===== config.mk =====
export PLATFORM = asap7
export DESIGN_NAME = mod_counter
export DESIGN_NICKNAME = d
export VERILOG_FILES = /design/src/rtl/mod_counter_pkg.sv /design/src/rtl/mod_counter_sva.sv /design/src/rtl/mod_counter.sv
export SDC_FILE = /design/constraint.sdc
export NUM_CORES = 1
export LEC_CHECK = 0
export BUFFER_PORTS_ARGS = -buffer_cell BUFx2_ASAP7_75t_R
export CORE_MARGIN = 1.5
export CORE_UTILIZATION = 45
export CORNER = BC
export DETAILED_ROUTE_END_ITERATION = 12
export GPL_TIMING_DRIVEN = 1
export MAX_ROUTING_LAYER = M5
export PLACE_DENSITY = 0.65
export SLEW_MARGIN = 20
export SYNTH_ARGS = -nofsm -noshare
export SYNTH_HDL_FRONTEND = slang
export SYNTH_SLANG_ARGS = --single-unit

===== constraint.sdc =====
# times in ps, capacitances in fF
create_clock -name clk -period 280 [get_ports clk]
set_input_delay 28 -clock clk [delete_from_list [all_inputs] [get_ports clk]]
set_output_delay 28 -clock clk [all_outputs]
set_load 2 [all_outputs]

===== src/rtl/mod_counter_pkg.sv =====
// Shared types and defaults for the modulo up/down counter.
// The optional assertion set is enabled with MOD_COUNTER_SVA_EN.
package mod_counter_pkg;

  typedef enum logic {
    MODE_WRAP = 1'b0,
    MODE_SAT  = 1'b1
  } mode_e;

  typedef enum logic {
    DIR_DOWN = 1'b0,
    DIR_UP   = 1'b1
  } dir_e;

  localparam int unsigned WIDTH_DEFAULT = 8;

endpackage


===== src/rtl/mod_counter_sva.sv =====
// Property set for mod_counter; bound in only when MOD_COUNTER_SVA_EN is defined.
`ifdef MOD_COUNTER_SVA_EN
module mod_counter_sva
  import mod_counter_pkg::*;
#(
  parameter int unsigned WIDTH = WIDTH_DEFAULT
) (
  input logic             clk,
  input logic             rst,
  input logic             en,
  input logic             up,
  input logic             sat,
  input logic             load,
  input logic [WIDTH-1:0] max_count,
  input logic             ovf_clr,
  input logic [WIDTH-1:0] q,
  input logic             tc,
  input logic             ovf,
  input logic             bnd
);

  logic step;
  assign step = !rst && !load && en;

  a_reset: assert property (@(posedge clk) rst |=> (q == '0 && !tc && !ovf));

  a_up_step: assert property (@(posedge clk)
    step && up && q < max_count |=> q == $past(q) + WIDTH'(1));

  a_down_step: assert property (@(posedge clk)
    step && !up && q != '0 && q <= max_count |=> q == $past(q) - WIDTH'(1));

  a_up_bound: assert property (@(posedge clk)
    step && up && q >= max_count |=> q == ($past(sat) ? $past(max_count) : '0));

  a_down_bound: assert property (@(posedge clk)
    step && !up && q == '0 |=> q == ($past(sat) ? '0 : $past(max_count)));

  a_tc_cause: assert property (@(posedge clk) tc |-> $past(bnd && !rst));

  a_ovf_sticky: assert property (@(posedge clk)
    ovf && !ovf_clr && !rst |=> ovf);

  a_load_clamp: assert property (@(posedge clk)
    !rst && load |=> q <= $past(max_count));

  c_up_wrap: cover property (@(posedge clk) step && up && !sat && bnd);
  c_down_wrap: cover property (@(posedge clk) step && !up && !sat && bnd);

endmodule
`endif


===== src/rtl/mod_counter.sv =====
// Modulo up/down counter with wrap/saturate, load, tc pulse and sticky ovf.
// Define MOD_COUNTER_SVA_EN to compile in the mod_counter_sva property set.
module mod_counter
  import mod_counter_pkg::*;
#(
  parameter int unsigned WIDTH = WIDTH_DEFAULT
) (
  input  logic             clk,
  input  logic             rst,
  input  logic             en,
  input  logic             up,
  input  logic             sat,
  input  logic             load,
  input  logic [WIDTH-1:0] load_val,
  input  logic [WIDTH-1:0] max_count,
  input  logic             ovf_clr,
  output logic [WIDTH-1:0] Q,
  output logic             tc,
  output logic             ovf
);

  logic [WIDTH-1:0] q_q, q_d;
  logic             tc_q, tc_d;
  logic             ovf_q, ovf_d;
  logic             bnd;
  mode_e            mode;
  dir_e             dir;

  assign mode = mode_e'(sat);
  assign dir  = dir_e'(up);

  always_comb begin
    q_d = q_q;
    bnd = 1'b0;
    if (load) begin
      q_d = (load_val > max_count) ? max_count : load_val;
    end else if (en) begin
      if (dir == DIR_UP) begin
        if (q_q < max_count) begin
          q_d = q_q + WIDTH'(1);
        end else begin
          bnd = 1'b1;
          q_d = (mode == MODE_SAT) ? max_count : '0;
        end
      end else begin
        // A modulus lowered below Q snaps back into range without an event.
        if (q_q > max_count) begin
          q_d = max_count;
        end else if (q_q == '0) begin
          bnd = 1'b1;
          q_d = (mode == MODE_SAT) ? '0 : max_count;
        end else begin
          q_d = q_q - WIDTH'(1);
        end
      end
    end
    tc_d  = bnd;
    ovf_d = bnd | (ovf_q & ~ovf_clr);
  end

  always_ff @(posedge clk) begin
    if (rst) begin
      q_q   <= '0;
      tc_q  <= 1'b0;
      ovf_q <= 1'b0;
    end else begin
      q_q   <= q_d;
      tc_q  <= tc_d;
      ovf_q <= ovf_d;
    end
  end

  assign Q   = q_q;
  assign tc  = tc_q;
  assign ovf = ovf_q;

`ifdef MOD_COUNTER_SVA_EN
  mod_counter_sva #(.WIDTH(WIDTH)) u_sva (
    .clk       (clk),
    .rst       (rst),
    .en        (en),
    .up        (up),
    .sat       (sat),
    .load      (load),
    .max_count (max_count),
    .ovf_clr   (ovf_clr),
    .q         (q_q),
    .tc        (tc_q),
    .ovf       (ovf_q),
    .bnd       (bnd)
  );
`else
`endif

endmodule


==> results.ini, run 1 <==
[outcome]
status=completed

[setup_path]
cp_cell_sequence=AND2x2 > OR5x1 > AO21x1 > NAND2x1 > AOI211x1 > OA211x2 > OA21x2
reg2reg_depth=7
crit_fanout=12
critPathMaxStageDelay_ps=55
r2r_start=Q[2]$_SDFFE_PP0P_
path_delay_family=simple AND/OR/NAND/NOR gates
worstSetupEndpointType=register
crit_path_end=Q[4]$_SDFFE_PP0P_
slowest_stage=DFFHQNx1
path_class=register to register
crit_buf_inv=0
worst-path-stages=7
r2r_end=Q[4]$_SDFFE_PP0P_
arrival_ps=288
r2r_slack_ps=23
crit_start=Q[2]$_SDFFE_PP0P_
start_kind=register
cp.required_ps=311

[cells_and_area]
postLayoutCellArea_sq_um=27.6
n_antenna_cell=0
fill_cells=314
area.sequential_sq_um=2.92
fin_nets=269
drive_gt1_share_pct=42.4
multi_input_area_sq_um=18.7
area_delta_synth_final_pct=10.5

[die]
die_x_um=10.4
initial_core_util_pct=46.3
dieArea_sq_um=109
die_h_um=10.4
core_area_sq_um=53.9
placementRows=27
io-pin-count=33

[sta]
worst_slew_pin_slew_ps=80.5
fin_crit_ps=257
fmax_ghz=3.90
fin_crit_sh_pct=91.6
worst_clock_skew_ps=2.64
tns_ps=0
relSlewSlack_pct=74.8
rsz0062_at_grt=no
setup_violations=0
final_hold_viol_count=0
maxSlewViolCount=0

[yosys]
synth_area_sq_um=24.9
ys_types=36
synth_top_area_share_pct=11.7
yosysSeqAreaShare_pct=11.7
synth_seq_cells=10
yosysMostFrequentCell=INVx1
ys_top_cells_by_area=DFFHQNx1 12%, XNOR2x2 7.7%, OA211x2 6.5%
synth_area_leader_cell=DFFHQNx1
async_reset_ff_share_pct=0
synth_commonest_cells=25 x INVx1, 14 x OA211x2, 13 x AND2x2, 13 x OR3x1
syn-num-nets=248
synthCells=225
yosysWarnings=1
synth_ff_type=DFFHQNx1
avgSynthCellArea_sq_um=0.111

[run]
maxCapViolCount=0

[power]
p_leak_nw=17.2
ir_worst_vdd_uv=2070
power.density_mw_per_mm2=10600

[global_route]
grt_max_degree=18
grt.overflow.total=0
grt_pass1_wl_um=959
first_global_vias=2005
grtUsageTotal_pct=8.60

[detailed_routing]
vias_per_cell=7.29
route.detailed.drc=0
drtAntennaViolNets=0
drt_iter0_markers=82
drtPass1Iterations=4
routed-via-count=2180
wl_per_cell_um=1.98
drt_wl_total_um=592

[clock_network]
clock_latency_ps=31
cts_resized=0
numCtsBuffers=3
cts_hold_buffers=0
post-cts-setup-buffer-count=0
clk_path_buf_depth=2
h-tree-depth=1
root_buffer=BUFx2
clock-sinks=10
clk_pin_slew_ps=19
cts_tree=done

[worst_hold_path]
hp-start=rst
hold_class=primary input to register

[placed_design]
portBuffers=32
place_area_sq_um=27.2
dp_hpwl_um=495
place_congestion=0.571

[stage by stage]
step	util (%)	total power, mW	setup WS (ps)	hold WS [ps]	std cells
finish	51.1	0.291	23.4	3.29	299
global route	51.1	0.301	17.0	4.15	299
CTS	51.1	0.291	23.7	3.92	299
detailed placement	50.5	0.246	17.7	39.1	295
global placement	50.5	0.247	19.7	38.3	295
floorplan	-	0.227	33.5	22.7	225
[routing by layer]
layer / vias up / share of wire, % / track usage [%] / wire [um]
M7: - / 0 / - / 0
M6: 0 / 0 / - / 0
M5: 0 / 3.5 / 2.04 / 21
M4: 17 / 10 / 1.31 / 59
M3: 153 / 46 / 12.7 / 275
M2: 1161 / 40 / 16.1 / 236
M1: 849 / - / - / -
[flip-flops by register name (all words and copies together), names as in the netlist]
signal	count
ovf	1
tc	1
Q	8
[layout make-up]
class | count | share of cell area [%]
flip-flops and latches | 10 | 10.6
well taps | 54 | 5.71
repair buffers | 39 | 10.7
clock buffers | 4 | 1.22
inverters | 25 | 3.97
multi-input cells | 167 | 67.8
[logic make-up (layout without fill, tap and decap cells)]
logic type	Yosys count	in the layout	synth area share [%]
AOI/OAI and AO/OA	75	75	36.3
xor gates and xnor gates	16	16	10.5
adders and majority gates	1	1	0.526
buffers and inverters	48	68	13.3
DFF	10	10	11.7
and+or+nand+nor	75	75	27.7
[worst min-delay path by stage]
stage                     cells after the start                end
final                                         2  Q[5]$_SDFFE_PP0P_
after global routing                          2  Q[5]$_SDFFE_PP0P_
after CTS                                     2  Q[5]$_SDFFE_PP0P_
after detailed placement                      2  Q[5]$_SDFFE_PP0P_
after global placement                        2  Q[5]$_SDFFE_PP0P_
after floorplan                               1  Q[3]$_SDFFE_PP0P_
[power by group]
| group | switching, mW | total (mW) | internal (mW) |
|---|---|---|---|
| combinational | 0.0880 | 0.179 | 0.0906 |
| sequential | 0.00554 | 0.0666 | 0.0611 |
| clock | 0.0231 | 0.0461 | 0.0230 |
| total | 0.117 | 0.291 | 0.175 |
[worst register-to-register path, stage by stage (launching register included)]
cell,delay [ps]
DFFHQNx1,55
AND2x2,27
OR5x1,28
AO21x1,30
NAND2x1,48
AOI211x1,21
OA211x2,32
OA21x2,17
[cells in the final DEF (no fill, tap or decap), drive strengths merged, types with 2 or more instances in the layout]
master	count
AND2	13
OAI21	5
INV	25
OA21	12
OR3	13
OR4	2
AO32	6
OR5	2
NAND2	7
AOI21	5
DFFHQN	10
NOR2	12
AND3	12
BUF	43
AO21	12
AOI221	4
AND5	2
OA211	14
AO22	4
XNOR2	15
AOI22	2
OR2	6
AO221	9
AND4	4
Power figures use the tool's default switching activity.
==> inputs of run 2 (changes only) <==
--- a/config.mk
+++ b/config.mk
@@ -13,6 +13,7 @@
 export GPL_TIMING_DRIVEN = 1
 export MAX_ROUTING_LAYER = M5
 export PLACE_DENSITY = 0.65
+export REMOVE_ABC_BUFFERS = 1
 export SLEW_MARGIN = 20
 export SYNTH_ARGS = -nofsm -noshare
 export SYNTH_HDL_FRONTEND = slang
==> results.ini, run 2 (same netlist as run 1, synthesis figures left out) <==
[outcome]
status=completed

[cells_and_area]
fin_nets=269
largest_register_ffs=8
drive_gt1_share_pct=42.4
postLayoutCellArea_sq_um=27.6
layout_common_cells=35 x BUFx2, 25 x INVx1, 14 x OA211x2, 13 x AND2x2, 13 x OR3x1
area_delta_synth_final_pct=10.5
n_antenna_cell=0
final_common_cell=BUFx2

[detailed_routing]
drtPass1Iterations=3
drt_wl_total_um=614
routed-via-count=2231
route.detailed.drc=0
vias_per_cell=7.46
wl_per_cell_um=2.05
drt_iter0_markers=28
drtAntennaViolNets=0

[placed_design]
dp_hpwl_um=488
place_congestion=0.578
place_area_sq_um=27.2
portBuffers=32

[global_route]
m3_usage_pct=13.2
grtUsageTotal_pct=9.03
grt_max_degree=18
first_global_vias=2014
grt.overflow.total=0
grt.busiest_layer=M2
m4_usage_pct=1.39
grt_pass1_wl_um=995
use_m2_pct=17.0

[setup_path]
arrival_ps=293
cp.required_ps=311
path_class=register to register
start_kind=register
crit_fanout=12
worstSetupEndpointType=register

[power]
switchingPower_uw=117
power.density_mw_per_mm2=10600
netSwitchingFraction_pct=40.0
ir_worst_vdd_uv=2020
power_uw=291
pwr-share-seq_pct=22.9
comb_power_share_pct=61.5
p_leak_nw=17.2
internal_power_uw=175
power_frac_clock_pct=15.7

[sta]
fin_crit_sh_pct=93.5
worst_clock_skew_ps=1.96
fmax_ghz=3.82
relSlewSlack_pct=73.6
tns_ps=0
fin_crit_ps=262
maxSlewViolCount=0
setup_violations=0
final_hold_viol_count=0
whs_ps=5.15
worst_slew_pin_slew_ps=84.4
rsz0062_at_grt=no

[clock_network]
clk_path_buf_depth=2
cts_resized=0
numCtsBuffers=3
cts_hold_buffers=0
cts_tree=done
clk_pin_slew_ps=18
clock-sinks=10
post-cts-setup-buffer-count=0
root_buffer=BUFx2
h-tree-depth=1
clock_latency_ps=31

[die]
io-pin-count=33
core_area_sq_um=53.9
dieArea_sq_um=109
die_x_um=10.4
placementRows=27
initial_core_util_pct=46.3
die_h_um=10.4

[run]
maxCapViolCount=0

[worst_hold_path]
hold_class=primary input to register

==> run 2: per-stage QoR <==
step | worst slack (ps) | std cells | utilization, %
3_3_place_gp | 18.0 | 295 | 50.5
6_report | 18.2 | 299 | 51.1
2_1_floorplan | 13.7 | 202 | -
5_1_grt | 13.8 | 299 | 51.1
4_1_cts | 20.9 | 299 | 51.1
3_5_place_dp | 14.0 | 295 | 50.5
==> run 2: final cells by class <==
class	count	area (sq um)
fill	319	26.4
multi-input combinational	167	18.7
timing repair buffer	39	2.95
sequential	10	2.92
tap	54	1.57
inverter	25	1.09
clock buffer	4	0.335
==> run 2: final timing paths <==
path                            depth (start not counted)                 to  slack, ps               from
worst min-delay path                                    2  Q[3]$_SDFFE_PP0P_          5                rst
worst max register to register                          7  Q[4]$_SDFFE_PP0P_         18  Q[5]$_SDFFE_PP0P_
worst max-delay path                                    7  Q[4]$_SDFFE_PP0P_         18  Q[5]$_SDFFE_PP0P_
worst min register to register                          2     ovf$_SDFF_PP0_         46     ovf$_SDFF_PP0_
==> run 2: power by group through the flow <==
| stage | combinational, mW | sequential, mW | clock, mW |
|---|---|---|---|
| CTS | 0.178 | 0.0665 | 0.0458 |
| global route | 0.186 | 0.0668 | 0.0484 |
| detailed placement | 0.178 | 0.0683 | 0 |
| global placement | 0.178 | 0.0685 | 0 |
| floorplan | 0.130 | 0.0742 | 0 |
| finish | 0.179 | 0.0666 | 0.0457 |
==> run 2: worst max-delay path, cell delays in order, from the launching register on <==
cell	delay, ps
DFFHQNx1	49
AND2x2	23
OR5x1	36
AO21x1	34
NAND2x1	49
AOI211x1	20
OA211x2	32
OA21x2	17
==> run 2: per-layer routing <==
layer,wire length (um),vias to the layer above
M3,288,155
M1,-,849
M2,250,1207
M6,0,0
M4,54,20
M5,22,0
M7,0,-
==> inputs of run 3 (changes only) <==
--- a/config.mk
+++ b/config.mk
@@ -12,7 +12,7 @@
 export DETAILED_ROUTE_END_ITERATION = 12
 export GPL_TIMING_DRIVEN = 1
 export MAX_ROUTING_LAYER = M5
-export PLACE_DENSITY = 0.65
+export PLACE_DENSITY = 0.67
 export REMOVE_ABC_BUFFERS = 1
 export SLEW_MARGIN = 20
 export SYNTH_ARGS = -nofsm -noshare
==> constraint.sdc (replaced) <==
# times in ps, capacitances in fF
create_clock -name clk -period 240 [get_ports clk]
set_input_delay 24 -clock clk [delete_from_list [all_inputs] [get_ports clk]]
set_output_delay 24 -clock clk [all_outputs]
set_load 2 [all_outputs]
==> results.ini, run 3 (same netlist as run 1, synthesis figures left out) <==
[setup_path]
critPathMaxStageDelay_ps=48
crit_buf_inv=0
r2r_start=Q[4]$_SDFFE_PP0P_
crit_fanout=8
path_class=register to register
crit_start=Q[4]$_SDFFE_PP0P_
start_kind=register
cp.required_ps=269
path_delay_family=compound AO/OA/AOI/OAI gates
worstSetupEndpointType=register
slowest_stage=DFFHQNx1
arrival_ps=265
cp_cell_sequence=XNOR2x1 > OR5x1 > AO21x1 > AO21x2 > OA211x2 > OR3x1 > AO32x1

[cells_and_area]
area_delta_synth_final_pct=17.4
fin_nets=290
n_antenna_cell=0
final_common_cell=BUFx2
largest_register_ffs=8
layout_common_cells=35 x BUFx2, 28 x BUFx3, 25 x INVx1, 14 x OA211x2
layout.cells.non_filler=319
postLayoutCoreUtil_pct=54.3
drive_gt1_share_pct=46.8

[placed_design]
dp.cells=315
dp_hpwl_um=499
place_congestion=0.575
portBuffers=32

[global_route]
grt_max_degree=18
grtUsageTotal_pct=9.04
grt_pass1_wl_um=998
grt.overflow.total=0
first_global_vias=2130

[die]
placementRows=27
io-pin-count=33
core_area_sq_um=53.9
initial_core_util_pct=46.3
die_h_um=10.4
die_x_um=10.4
dieArea_sq_um=109

[worst_hold_path]
hold_class=primary input to register
hp-start=rst

[sta]
fin_crit_sh_pct=98.1
fmax_ghz=4.25
worst_clock_skew_ps=1.49
tns_ps=0
worst_slew_pin_slew_ps=50.9
maxSlewViolCount=0
rsz0062_at_grt=no
final_hold_viol_count=0
setup_violations=0
fin_crit_ps=235
relSlewSlack_pct=84.1
whs_ps=2.74

[clock_network]
cts_tree=done
clock_latency_ps=30
clk_path_buf_depth=2
clock-sinks=10
root_buffer=BUFx2
clk_pin_slew_ps=16
h-tree-depth=1
cts_resized=0
post-cts-setup-buffer-count=0
numCtsBuffers=3
cts_hold_buffers=0

[detailed_routing]
drt_iter0_markers=58
vias_per_cell=7.18
top_layer=M5
drtAntennaViolNets=0
route.detailed.drc=0
wl_m2_um=233
wl_m3_um=283
wl_per_cell_um=1.93
drt_wl_total_um=615
routed-via-count=2292
wl_m4_um=73
drtPass1Iterations=4

[power]
power.density_mw_per_mm2=11800
ir_worst_vdd_uv=1950
p_leak_nw=19.2

[run]
maxCapViolCount=0

[outcome]
status=completed

run 3: cell count changes in the layout (fill, tap and decap cells not counted):
cell    delta
BUFx3     +21
BUFx4f     -1
run 3: report_power, final:
group,internal (mW),switching [mW]
Clock,0.0169,0.0246
Sequential,0.0714,0.00566
Combinational,0.119,0.107
Total,0.207,0.137
run 3: cell type report:
cell class              count  area (sq um)
fillers                   298          24.6
multi-input cells         167          18.7
repair buffers             60          4.78
flip-flops and latches     10          2.92
well taps                  54          1.57
inverters                  25          1.09
clock buffers               3         0.219
run 3: through the flow:
step / worst slack, ps / power [mW] / area, sq um
final: 4.67 / 0.345 / 29.3
after global routing: 0.390 / 0.356 / 29.3
after CTS: 4.60 / 0.342 / 29.2
after detailed placement: 0.900 / 0.303 / 29.0
after global placement: 4.28 / 0.303 / 29.0
after floorplan: -26.3 / 0.238 / 22.7
run 3: per-layer routing:
layer  up-vias  track usage [%]
M3         182             12.9
M5           0             2.57
M2        1193             16.4
M6           0                -
M1         891                -
M4          26             1.94
M7           -                -
run 3: worst paths after layout:
path              cells past startpoint                end  slack (ps)
setup reg to reg                      7  Q[2]$_SDFFE_PP0P_           5
hold / removal                        2  Q[5]$_SDFFE_PP0P_           3
hold reg to reg                       2     ovf$_SDFF_PP0_          46
setup / recovery                      7  Q[2]$_SDFFE_PP0P_           5
run 3: worst reg2reg max path: cells and delay by family (launching register included):
kind	cells	stage delay (ps)
simple gates	2	57
compound gates	4	109
xor+xnor	1	20
flops	1	48
